$ cat src/rtl/dmem_arbiter.sv
// Two-requester arbiter for the shared data-memory port: round-robin on ties,
// burst cap against starvation, registered read return per requester.
module dmem_arbiter #(
  parameter int ADDR_W    = 6,
  parameter int DATA_W    = 64,
  parameter int MAX_BURST = 4
) (
  input  logic              i_clk,
  input  logic              i_reset,
  input  logic              i_req0,
  input  logic              i_req1,
  input  logic              i_we0,
  input  logic              i_we1,
  input  logic [ADDR_W-1:0] i_addr0,
  input  logic [ADDR_W-1:0] i_addr1,
  input  logic [DATA_W-1:0] i_wdata0,
  input  logic [DATA_W-1:0] i_wdata1,
  output logic              o_gnt0,
  output logic              o_gnt1,
  output logic              o_rvalid0,
  output logic              o_rvalid1,
  output logic [DATA_W-1:0] o_rdata0,
  output logic [DATA_W-1:0] o_rdata1,
  output logic              o_mem_we,
  output logic [ADDR_W-1:0] o_mem_addr,
  output logic [DATA_W-1:0] o_mem_wdata,
  input  logic [DATA_W-1:0] i_mem_rdata
);

  localparam int CNT_W = $clog2(MAX_BURST) + 1;
  localparam logic [CNT_W:0] BURST_L = (CNT_W+1)'(MAX_BURST);

  typedef enum logic [1:0] {
    S_IDLE,
    S_OWN0,
    S_OWN1
  } state_t;

  state_t              r_state;
  logic                r_last;
  logic [CNT_W-1:0]    r_cnt;
  logic                r_rvalid0;
  logic                r_rvalid1;
  logic [DATA_W-1:0]   r_rdata0;
  logic [DATA_W-1:0]   r_rdata1;

  logic                w_gnt0;
  logic                w_gnt1;
  logic [CNT_W:0]      w_cnt_inc;
  logic                w_burst_end;
  logic [CNT_W-1:0]    w_cnt_nxt;

  // Grant qualification and beat counting for the current owner.
  always_comb begin
    w_gnt0      = !i_reset && (r_state == S_OWN0) && i_req0;
    w_gnt1      = !i_reset && (r_state == S_OWN1) && i_req1;
    w_cnt_inc   = {1'b0, r_cnt} + (CNT_W+1)'(1);
    w_burst_end = (w_cnt_inc >= BURST_L);
    // Saturate so a long uncontended run cannot wrap and delay a later handover.
    w_cnt_nxt   = w_burst_end ? BURST_L[CNT_W-1:0] : w_cnt_inc[CNT_W-1:0];
  end

  // Memory port mux: driven by the owner, parked at zero when idle.
  always_comb begin
    o_mem_addr  = '0;
    o_mem_wdata = '0;
    case (r_state)
      S_OWN0: begin
        o_mem_addr  = i_addr0;
        o_mem_wdata = i_wdata0;
      end
      S_OWN1: begin
        o_mem_addr  = i_addr1;
        o_mem_wdata = i_wdata1;
      end
      default: begin
        o_mem_addr  = '0;
        o_mem_wdata = '0;
      end
    endcase
    o_mem_we = (w_gnt0 && i_we0) || (w_gnt1 && i_we1);
  end

  assign o_gnt0    = w_gnt0;
  assign o_gnt1    = w_gnt1;
  assign o_rvalid0 = r_rvalid0;
  assign o_rvalid1 = r_rvalid1;
  assign o_rdata0  = r_rdata0;
  assign o_rdata1  = r_rdata1;

  // Ownership state machine and registered read return.
  always_ff @(posedge i_clk) begin
    if (i_reset) begin
      r_state   <= S_IDLE;
      r_last    <= 1'b1;
      r_cnt     <= '0;
      r_rvalid0 <= 1'b0;
      r_rvalid1 <= 1'b0;
      r_rdata0  <= '0;
      r_rdata1  <= '0;
    end else begin
      r_rvalid0 <= w_gnt0 && !i_we0;
      r_rvalid1 <= w_gnt1 && !i_we1;
      if (w_gnt0 && !i_we0) r_rdata0 <= i_mem_rdata;
      if (w_gnt1 && !i_we1) r_rdata1 <= i_mem_rdata;

      case (r_state)
        S_IDLE: begin
          r_cnt <= '0;
          if (i_req0 && i_req1) r_state <= r_last ? S_OWN0 : S_OWN1;
          else if (i_req0)      r_state <= S_OWN0;
          else if (i_req1)      r_state <= S_OWN1;
        end
        S_OWN0: begin
          if (w_gnt0) begin
            r_cnt  <= w_cnt_nxt;
            r_last <= 1'b0;
          end
          if (!i_req0) begin
            r_cnt   <= '0;
            r_state <= i_req1 ? S_OWN1 : S_IDLE;
          end else if (i_req1 && w_burst_end) begin
            r_cnt   <= '0;
            r_state <= S_OWN1;
          end
        end
        S_OWN1: begin
          if (w_gnt1) begin
            r_cnt  <= w_cnt_nxt;
            r_last <= 1'b1;
          end
          if (!i_req1) begin
            r_cnt   <= '0;
            r_state <= i_req0 ? S_OWN0 : S_IDLE;
          end else if (i_req0 && w_burst_end) begin
            r_cnt   <= '0;
            r_state <= S_OWN0;
          end
        end
        default: begin
          r_cnt   <= '0;
          r_state <= S_IDLE;
        end
      endcase
    end
  end

endmodule

$ cat config.mk
export PLATFORM = asap7
export DESIGN_NAME = dmem_arbiter
export DESIGN_NICKNAME = d
export VERILOG_FILES = /design/src/rtl/dmem_arbiter.sv
export SDC_FILE = /design/constraint.sdc
export NUM_CORES = 1
export LEC_CHECK = 0
export BUFFER_PORTS_ARGS = -buffer_cell BUFx2_ASAP7_75t_R
export CAP_MARGIN = 30
export CORE_MARGIN = 1.5
export CORE_UTILIZATION = 46
export CORNER = WC
export DETAILED_ROUTE_END_ITERATION = 10
export HOLD_SLACK_MARGIN = 5.0
export PLACE_DENSITY = 0.83
export SYNTH_ARGS = -nofsm -noshare
export SYNTH_HDL_FRONTEND = slang
export SYNTH_SLANG_ARGS = --single-unit
$ cat constraint.sdc
# times in ps, capacitances in fF
create_clock -name i_clk -period 540 [get_ports i_clk]
set_input_delay 54 -clock i_clk [delete_from_list [all_inputs] [get_ports i_clk]]
set_output_delay 54 -clock i_clk [all_outputs]
set_load 1 [all_outputs]
==> impl_metrics.py, run 1 <==
metrics = {
    "critical_path": {
        "cp-end-kind": "output pin",
        "reg2reg_slack_ps": 46,
        "worstPathRequired_ps": 486,
        "reg2reg_depth": 6,
        "worstSetupStartpointType": "register",
        "rr_startpoint": "r_state[0]",
        "crit_end": "o_mem_wdata[21]",
        "cp-startpoint": "r_state[0]",
        "r2r_end": "o_rdata0[47]",
        "worstPathMaxFanout": 37,
        "worstPathArrival_ps": 460,
        "critPathKind": "register to output pin",
    },
    "route": {
        "dr.pass1.iters": 6,
        "wire_per_inst_um": 2.40,
        "drcViolationCount": 0,
        "dr_wl_m4_um": 504,
        "m3WireLength_um": 1510,
        "wl_m2_um": 945,
        "routed_via_density": 6.71,
        "initialDrtViolationCount": 186,
        "ant_nets": 0,
        "vias": 8881,
        "drt-total-wl_um": 3180,
    },
    "logic_synthesis": {
        "ys_ff_latch": 136,
        "ys.flop_type": "DFFHQNx1",
        "synthDistinctLibCells": 22,
        "synthTopCellsByArea": "DFFHQNx1 (45%), AND3x1 (13%), AO22x1 (11%), AO21x1 (7.3%), AO21x2 (7.0%)",
        "yosysWarnings": 1,
        "syn_area_um2": 87.8,
        "yosysMostFrequentCell": "DFFHQNx1",
        "syn_avg_cell_area_um2": 0.126,
        "async_flop_share_pct": 0,
        "ys_top_cells_by_count": "DFFHQNx1 (136), INVx1 (134), AND3x1 (129)",
        "yosysSeqAreaShare_pct": 45.2,
        "synth_fp_nets": 905,
        "synth_cells": 695,
        "synth_area_leader_cell": "DFFHQNx1",
        "yosysTopAreaCellShare_pct": 45.2,
    },
    "final_layout": {
        "finish.net_count": 1422,
        "instances_no_fill": 1324,
        "fill_cells": 875,
        "drive_gt1_share_pct": 54.2,
        "diodes": 0,
        "final_util_pct": 70.9,
        "synthToLayoutAreaGrowth_pct": 50.1,
    },
    "pwr": {
        "p_clk_share_pct": 36.3,
        "p_switching_uw": 175,
        "swShare_pct": 25.9,
        "p_leak_nw": 1920,
        "report.power.total_uw": 679,
        "intPower_uw": 501,
        "p_seq_share_pct": 38.2,
        "powerDensity_mw_per_mm2": 5150,
        "irDropWorstVdd_v": 0.00214,
        "combinationalPowerShare_pct": 25.5,
    },
    "placement": {
        "port_buffers": 412,
        "place_inst": 1157,
        "place.gp.congestion": 0.588,
        "dp_hpwl_um": 2350,
    },
    "min_path": {
        "hold_path.class": "input port to register",
    },
    "clocking": {
        "clk_path_buf_depth": 2,
        "cts_tree": "built",
        "cts_buffers": 17,
        "clock-sinks": 136,
        "clkSlewWorstSetupHoldPaths_ps": 22,
        "clk_latency_ps": 121,
        "cts_root_buffer": "BUFx4",
        "h-tree-depth": 4,
    },
    "sta": {
        "skew_ps": 6.84,
        "min_period_over_period_pct": 95.1,
        "slew_violations": 0,
        "finalCriticalPeriod_ps": 514,
        "setup_viol": 0,
        "rsz0062_at_grt": "false",
        "worst_slew_pin_slew_ps": 238,
        "holdWs_ps": 14.0,
        "tns_ps": 0,
        "final-hold-violation-count": 0,
        "maxSlewHeadroom_pct": 25.7,
        "fmax_ghz": 1.95,
    },
    "grt": {
        "grt_remaining_overflow": 0,
        "grt_max_degree": 65,
        "grtUsageTotal_pct": 13.0,
        "grt_pass1_wl_um": 4610,
        "grt_pass1_vias": 8316,
    },
    "floorplan": {
        "die_area_um2": 283,
        "die_x_um": 16.8,
        "row_count": 50,
        "core_um2": 186,
        "initial_core_util_pct": 47.2,
        "die_h_um": 16.8,
        "io_pins": 413,
    },
    "run": {
        "drv_cap": 0,
    },
    "run_status": {
        "status": "completed",
    },
}
[cell type report]
cell class / count / area [um^2] / area share (%)
Timing Repair Buffer: 558 / 41.5 / 31.5
Clock buffer: 23 / 4.84 / 3.67
Inverter: 137 / 6.12 / 4.65
Multi-Input combinational cell: 362 / 36.1 / 27.4
Clock inverter: 8 / 0.656 / 0.498
Sequential cell: 136 / 39.7 / 30.1
Tap cell: 100 / 2.92 / 2.21
[logic make-up (layout without fill, tap and decap cells)]
logic type | after synthesis | count (layout) | synth area share, %
compound gates | 210 | 210 | 25.8
buf+inv | 197 | 726 | 13.8
flops | 136 | 136 | 45.2
simple gates | 152 | 152 | 15.2
[how the worst min path moves through the flow]
stage,to,start,depth (start not counted)
floorplan,o_rdata0[1],i_mem_rdata[1],1
global placement,r_cnt[1],r_cnt[1],1
detailed placement,r_cnt[1],r_cnt[1],1
CTS,o_rvalid0,i_we0,3
global route,o_rdata1[34],i_mem_rdata[34],4
finish,o_rvalid0,i_we0,3
[critical path, stage by stage (launching register included)]
cell	delay (ps)
DFFHQNx2	110
INVx1	39
AND2x4	63
BUFx12f	50
AO22x1	36
BUFx2	30
[stage by stage]
stage	area (um^2)	setup WS, ps
after CTS	131	1.27
after floorplan	87.8	144
after global placement	116	78.6
final	132	26.3
after global routing	132	3.28
after detailed placement	116	69.5
[power groups by stage]
stage               combinational, mW  clock, mW  sequential (mW)
global placement                0.154          0            0.267
detailed placement              0.154          0            0.267
floorplan                      0.0850          0            0.266
finish                          0.173      0.246            0.259
global route                    0.180      0.256            0.259
CTS                             0.168      0.248            0.260
[state kept, by name, indices dropped and copies added, names as in the netlist]
| register | flops |
|---|---|
| r_state | 2 |
| o_rdata1 | 64 |
| r_last | 1 |
| o_rdata0 | 64 |
| o_rvalid0 | 1 |
| o_rvalid1 | 1 |
| r_cnt | 3 |
[metal layers]
metal / share of wire, % / global-route usage (%) / up-vias
M4: 16 / 7.59 / 227
M7: 0 / 0 / -
M3: 48 / 27.1 / 862
M6: 0 / 0 / 0
M1: - / - / 3361
M2: 30 / 23.4 / 4431
M5: 6.9 / 5.22 / 0
[timing repair]
item / in CTS / in global routing
setup endpoints to repair: 42 / 42
endpoints found under the hold margin: 131 / 0
setup buffers: 0 / 6
resized for setup: 3 / 3
hold buffers: 130 / 0
[cells in the final DEF, fill, tap and decap left out, drive strengths merged]
| cell type | netlist | routed |
|---|---|---|
| AOI211 | 1 | 1 |
| OR4 | 3 | 3 |
| AND4 | 2 | 2 |
| DFFHQN | 136 | 136 |
| BUF | 60 | 581 |
| AO32 | 1 | 1 |
| AO22 | 73 | 73 |
| INV | 137 | 145 |
| AO21 | 133 | 133 |
| OR2 | 1 | 1 |
| NOR2 | 2 | 2 |
| OAI21 | 1 | 1 |
| AND3 | 129 | 129 |
| OA211 | 1 | 1 |
| NAND2 | 6 | 6 |
| AND2 | 6 | 6 |
| OR3 | 3 | 3 |
No activity file was read; power rests on OpenSTA's default activity.
==> inputs of run 2 (changes only) <==
==> constraint.sdc (replaced) <==
# times in ps, capacitances in fF
create_clock -name i_clk -period 520 [get_ports i_clk]
set_input_delay 52 -clock i_clk [delete_from_list [all_inputs] [get_ports i_clk]]
set_output_delay 52 -clock i_clk [all_outputs]
set_load 1 [all_outputs]
==> impl_metrics.py, run 2 (synthesis results as in run 1) <==
metrics = {
    "route": {
        "routed_via_density": 6.84,
        "drt-total-wl_um": 3260,
        "ant_nets": 0,
        "dr_wl_m4_um": 525,
        "wire_per_inst_um": 2.46,
        "dr.pass1.iters": 4,
        "vias": 9041,
        "drcViolationCount": 0,
        "wl_m2_um": 927,
        "m3WireLength_um": 1580,
        "initialDrtViolationCount": 242,
    },
    "critical_path": {
        "reg2reg_depth": 6,
        "max_stage_delay_ps": 88,
        "critPathKind": "register to output pin",
        "worst_path_max_delay_cell": "DFFHQNx1",
        "r2r_end": "o_rdata0[43]",
        "worstPathRequired_ps": 468,
        "worstPathArrival_ps": 458,
        "crit_family": "buffers and inverters",
        "reg2reg_slack_ps": 57,
        "crit_chain": "BUFx3, AND2x4, BUFx6f, AO22x1, BUFx2",
        "rr_startpoint": "r_state[0]",
        "worstSetupStartpointType": "register",
        "cp-startpoint": "r_state[1]",
        "worstPathMaxFanout": 41,
        "critical_path_buf_inv_count": 3,
        "cp-end-kind": "output pin",
    },
    "clocking": {
        "h-tree-depth": 4,
        "clkSlewWorstSetupHoldPaths_ps": 24,
        "clock-sinks": 136,
        "cts_root_buffer": "BUFx4",
        "cts_tree": "built",
        "clk_path_buf_depth": 2,
        "clk_latency_ps": 123,
        "cts_buffers": 17,
    },
    "floorplan": {
        "row_count": 50,
        "initial_core_util_pct": 47.2,
        "die_area_um2": 283,
        "core_um2": 186,
        "io_pins": 413,
        "die_x_um": 16.8,
        "die_h_um": 16.8,
    },
    "sta": {
        "skew_ps": 8.18,
        "setup_viol": 0,
        "final-hold-violation-count": 0,
        "finalCriticalPeriod_ps": 510,
        "slew_violations": 0,
        "maxSlewHeadroom_pct": 49.8,
        "worst_slew_pin_slew_ps": 161,
        "rsz0062_at_grt": "true",
        "fmax_ghz": 1.96,
        "tns_ps": 0,
        "min_period_over_period_pct": 98.1,
    },
    "min_path": {
        "hold_path.class": "input port to register",
        "whs_endpoint": "o_rdata1[19]",
        "hold_depth": 4,
        "hold_start": "i_mem_rdata[19]",
    },
    "grt": {
        "grt_remaining_overflow": 0,
        "grt_max_degree": 71,
        "grt_pass1_wl_um": 4670,
        "grtUsageTotal_pct": 13.2,
        "grt_pass1_vias": 8233,
    },
    "placement": {
        "place_inst": 1157,
        "dp_hpwl_um": 2360,
        "port_buffers": 412,
        "place.gp.congestion": 0.600,
    },
    "pwr": {
        "irDropWorstVdd_v": 0.00228,
        "p_leak_nw": 1910,
        "powerDensity_mw_per_mm2": 5390,
    },
    "run": {
        "drv_cap": 0,
    },
    "final_layout": {
        "most-common-layout-cells": "BUFx2 (544), DFFHQNx1 (136), INVx1 (132)",
        "fill_cells": 888,
        "synthToLayoutAreaGrowth_pct": 49.8,
        "drive_gt1_share_pct": 54.0,
        "finish.net_count": 1419,
        "layout_commonest_cell": "BUFx2",
        "diodes": 0,
        "instances_no_fill": 1322,
    },
    "run_status": {
        "status": "completed",
    },
}
## run 2: changes by cell type in the layout (fill, tap and decap cells not counted), moves of 2 or more
| cell | before | now |
|---|---|---|
| BUFx12f | 2 | 0 |
| BUFx2 | 548 | 544 |
| BUFx6f | 3 | 5 |
| INVx3 | 8 | 6 |
| INVx5 | 1 | 4 |
## run 2: worst max-delay path by stage
stage / to / slack, ps / depth (start not counted)
2_1_floorplan: o_rdata0[16] / 124 / 7
5_1_grt: o_mem_wdata[8] / -0.3 / 5
4_1_cts: o_mem_wdata[15] / 12 / 5
6_report: o_mem_wdata[2] / 10 / 5
3_5_place_dp: o_rdata0[18] / 75 / 6
3_3_place_gp: o_rdata0[19] / 80 / 6
## run 2: worst register-to-register path, stage delays in order (launching register included)
cell	delay (ps)
DFFHQNx1	88
BUFx2	52
OR3x1	63
OR3x1	62
BUFx5	83
AND3x1	67
AO21x2	38
## run 2: metrics by stage
step | hold slack (ps) | instance area (um^2) | worst slack (ps) | util, % | power [mW]
2_1_floorplan | 64.7 | 87.8 | 124 | - | 0.365
3_3_place_gp | 92.5 | 116 | 80.4 | 62.4 | 0.436
3_5_place_dp | 92.7 | 116 | 75.4 | 62.4 | 0.436
4_1_cts | 11.5 | 131 | 11.8 | 70.7 | 0.708
5_1_grt | 6.97 | 131 | -0.317 | 70.7 | 0.725
6_report | 15.3 | 131 | 9.98 | 70.7 | 0.708
## run 2: layout make-up
class,count,area [um^2],share of cell area (%)
Sequential cell,136,39.7,30.2
Clock buffer,22,4.77,3.63
Timing Repair Buffer,555,41.0,31.2
Inverter,137,6.12,4.66
Clock inverter,10,0.933,0.710
Tap cell,100,2.92,2.22
Multi-Input combinational cell,362,36.0,27.4
## run 2: metal layers
layer,GRT usage [%],vias to the layer above,part of all wire (%)
M7,0,-,0
M6,0,0,0
M5,5.17,0,6.9
M4,7.95,248,16
M3,28.0,908,48
M2,23.4,4529,28
M1,-,3356,-
## run 2: power breakdown
| group | leakage [nW] | switching, mW | internal [mW] | total (mW) |
|---|---|---|---|---|
| combinational | 1450 | 0.0801 | 0.0946 | 0.176 |
| sequential | 346 | 0.00381 | 0.264 | 0.268 |
| clock | 115 | 0.104 | 0.160 | 0.264 |
## run 2: repair_timing
action | 4_1_cts | 5_1_grt
resized for setup | 1 | 1
endpoints found under the hold margin | 132 | 0
hold buffers | 131 | 0
setup buffers | 2 | 0
gates cloned | 0 | 0
endpoints found under the setup margin | 69 | 10
==> inputs of run 3 (changes only) <==
==> constraint.sdc (replaced) <==
# times in ps, capacitances in fF
create_clock -name i_clk -period 480 [get_ports i_clk]
set_input_delay 48 -clock i_clk [delete_from_list [all_inputs] [get_ports i_clk]]
set_output_delay 48 -clock i_clk [all_outputs]
set_load 1 [all_outputs]
==> impl_metrics.py, run 3 (synthesis results as in run 1) <==
metrics = {
    "sta": {
        "setup_viol": 0,
        "worst_slew_pin_slew_ps": 154,
        "finalCriticalPeriod_ps": 472,
        "rsz0062_at_grt": "true",
        "min_period_over_period_pct": 98.3,
        "skew_ps": 7.57,
        "final-hold-violation-count": 0,
        "slew_violations": 0,
        "holdWs_ps": 9.96,
        "maxSlewHeadroom_pct": 51.8,
        "fmax_ghz": 2.12,
    },
    "route": {
        "ant_nets": 0,
        "routed_via_density": 6.82,
        "wire_per_inst_um": 2.47,
        "drcViolationCount": 0,
        "initialDrtViolationCount": 163,
        "wl_m2_um": 989,
        "m3WireLength_um": 1610,
        "dr.pass1.iters": 4,
        "dr_wl_m4_um": 515,
        "drt-total-wl_um": 3330,
        "vias": 9177,
    },
    "floorplan": {
        "initial_core_util_pct": 47.2,
        "core_um2": 186,
        "die_x_um": 16.8,
        "die_area_um2": 283,
        "io_pins": 413,
        "die_h_um": 16.8,
        "row_count": 50,
    },
    "final_layout": {
        "finish.net_count": 1443,
        "instances_no_fill": 1345,
        "final_util_pct": 72.9,
        "synthToLayoutAreaGrowth_pct": 54.3,
        "diodes": 0,
        "fill_cells": 858,
        "drive_gt1_share_pct": 56.1,
        "layout_commonest_cell": "BUFx2",
        "multi_input_area_um2": 36.3,
        "seqCellArea_um2": 39.7,
        "most-common-layout-cells": "BUFx2 (556), DFFHQNx1 (136), INVx1 (131)",
    },
    "placement": {
        "place.gp.congestion": 0.592,
        "place_inst": 1162,
        "port_buffers": 412,
        "dp_hpwl_um": 2380,
    },
    "clocking": {
        "cts_root_buffer": "BUFx4",
        "clk_path_buf_depth": 2,
        "clock-sinks": 136,
        "cts_tree": "built",
        "clk_latency_ps": 124,
        "cts_buffers": 17,
        "clkSlewWorstSetupHoldPaths_ps": 22,
        "h-tree-depth": 4,
    },
    "run_status": {
        "status": "completed",
    },
    "grt": {
        "grt_max_degree": 71,
        "grt_pass1_vias": 8341,
        "grtUsageTotal_pct": 13.2,
        "grt_remaining_overflow": 0,
        "grt_pass1_wl_um": 4680,
    },
    "run": {
        "drv_cap": 0,
    },
    "critical_path": {
        "crit_family": "buffers and inverters",
        "worstPathMaxFanout": 17,
        "rr_startpoint": "r_state[0]",
        "cp-end-kind": "output pin",
        "worstSetupStartpointType": "register",
        "critical_path_buf_inv_count": 3,
        "worst_path_max_delay_cell": "DFFHQNx1",
        "cp-startpoint": "r_state[1]",
        "crit_chain": "BUFx2, AND2x4, BUFx10, AO22x2, BUFx2",
        "worstPathArrival_ps": 424,
        "worstPathRequired_ps": 432,
        "max_stage_delay_ps": 95,
        "critPathKind": "register to output pin",
        "crit_top_cell": "BUFx2",
    },
    "pwr": {
        "irDropWorstVdd_v": 0.00278,
        "p_leak_nw": 2030,
        "powerDensity_mw_per_mm2": 6070,
    },
    "min_path": {
        "hold_start": "i_reset",
        "hold_path.class": "input port to register",
    },
}
[run 3: final cells by class]
cell class / count / area share (%)
Clock buffer: 26 / 4.34
Clock inverter: 5 / 0.312
Inverter: 137 / 4.53
Multi-Input combinational cell: 362 / 26.8
Sequential cell: 136 / 29.3
Tap cell: 100 / 2.15
Timing Repair Buffer: 579 / 32.6
[run 3: layer usage]
| metal | global-route usage (%) | up-vias | part of all wire [%] |
|---|---|---|---|
| M7 | 0 | - | 0 |
| M6 | 0 | 0 | 0 |
| M5 | 5.15 | 2 | 6.5 |
| M4 | 7.78 | 236 | 15 |
| M3 | 27.3 | 925 | 48 |
| M2 | 24.0 | 4611 | 30 |
| M1 | - | 3403 | - |
[run 3: worst paths after layout]
path / endpoint / slack, ps / cells past startpoint
worst min-delay path: r_cnt[1] / 10 / 4
worst max register to register: o_rdata0[27] / 13 / 7
worst min register to register: r_cnt[1] / 93 / 1
worst max-delay path: o_mem_wdata[53] / 8 / 5
[run 3: worst min-delay path: cells and delay by family]
kind / cells / cell delay, ps
AO/OA/AOI/OAI: 2 / 49
buffers and inverters: 2 / 56
[run 3: what timing repair did]
item,CTS,global route
endpoints found under the hold margin,131,4
endpoints found under the setup margin,71,72
hold buffers,130,3
gates cloned,0,4
pin swaps,0,4
gates resized for setup,9,28
setup buffers,6,9
[run 3: per-stage QoR]
step                      power, mW  setup TNS, ps  worst slack, ps  instance area, um^2
after floorplan               0.395              0             84.3                 87.8
after global placement        0.475              0             52.3                  116
after detailed placement      0.475              0             44.4                  116
after CTS                     0.800              0            0.114                  133
after global routing          0.841           -235            -8.87                  135
final                         0.823              0             8.26                  135
[run 3: power by group]
| part | switching [mW] | internal (mW) |
|---|---|---|
| Combinational | 0.0947 | 0.123 |
| Clock | 0.106 | 0.207 |
| Sequential | 0.00428 | 0.286 |
| Total | 0.205 | 0.615 |
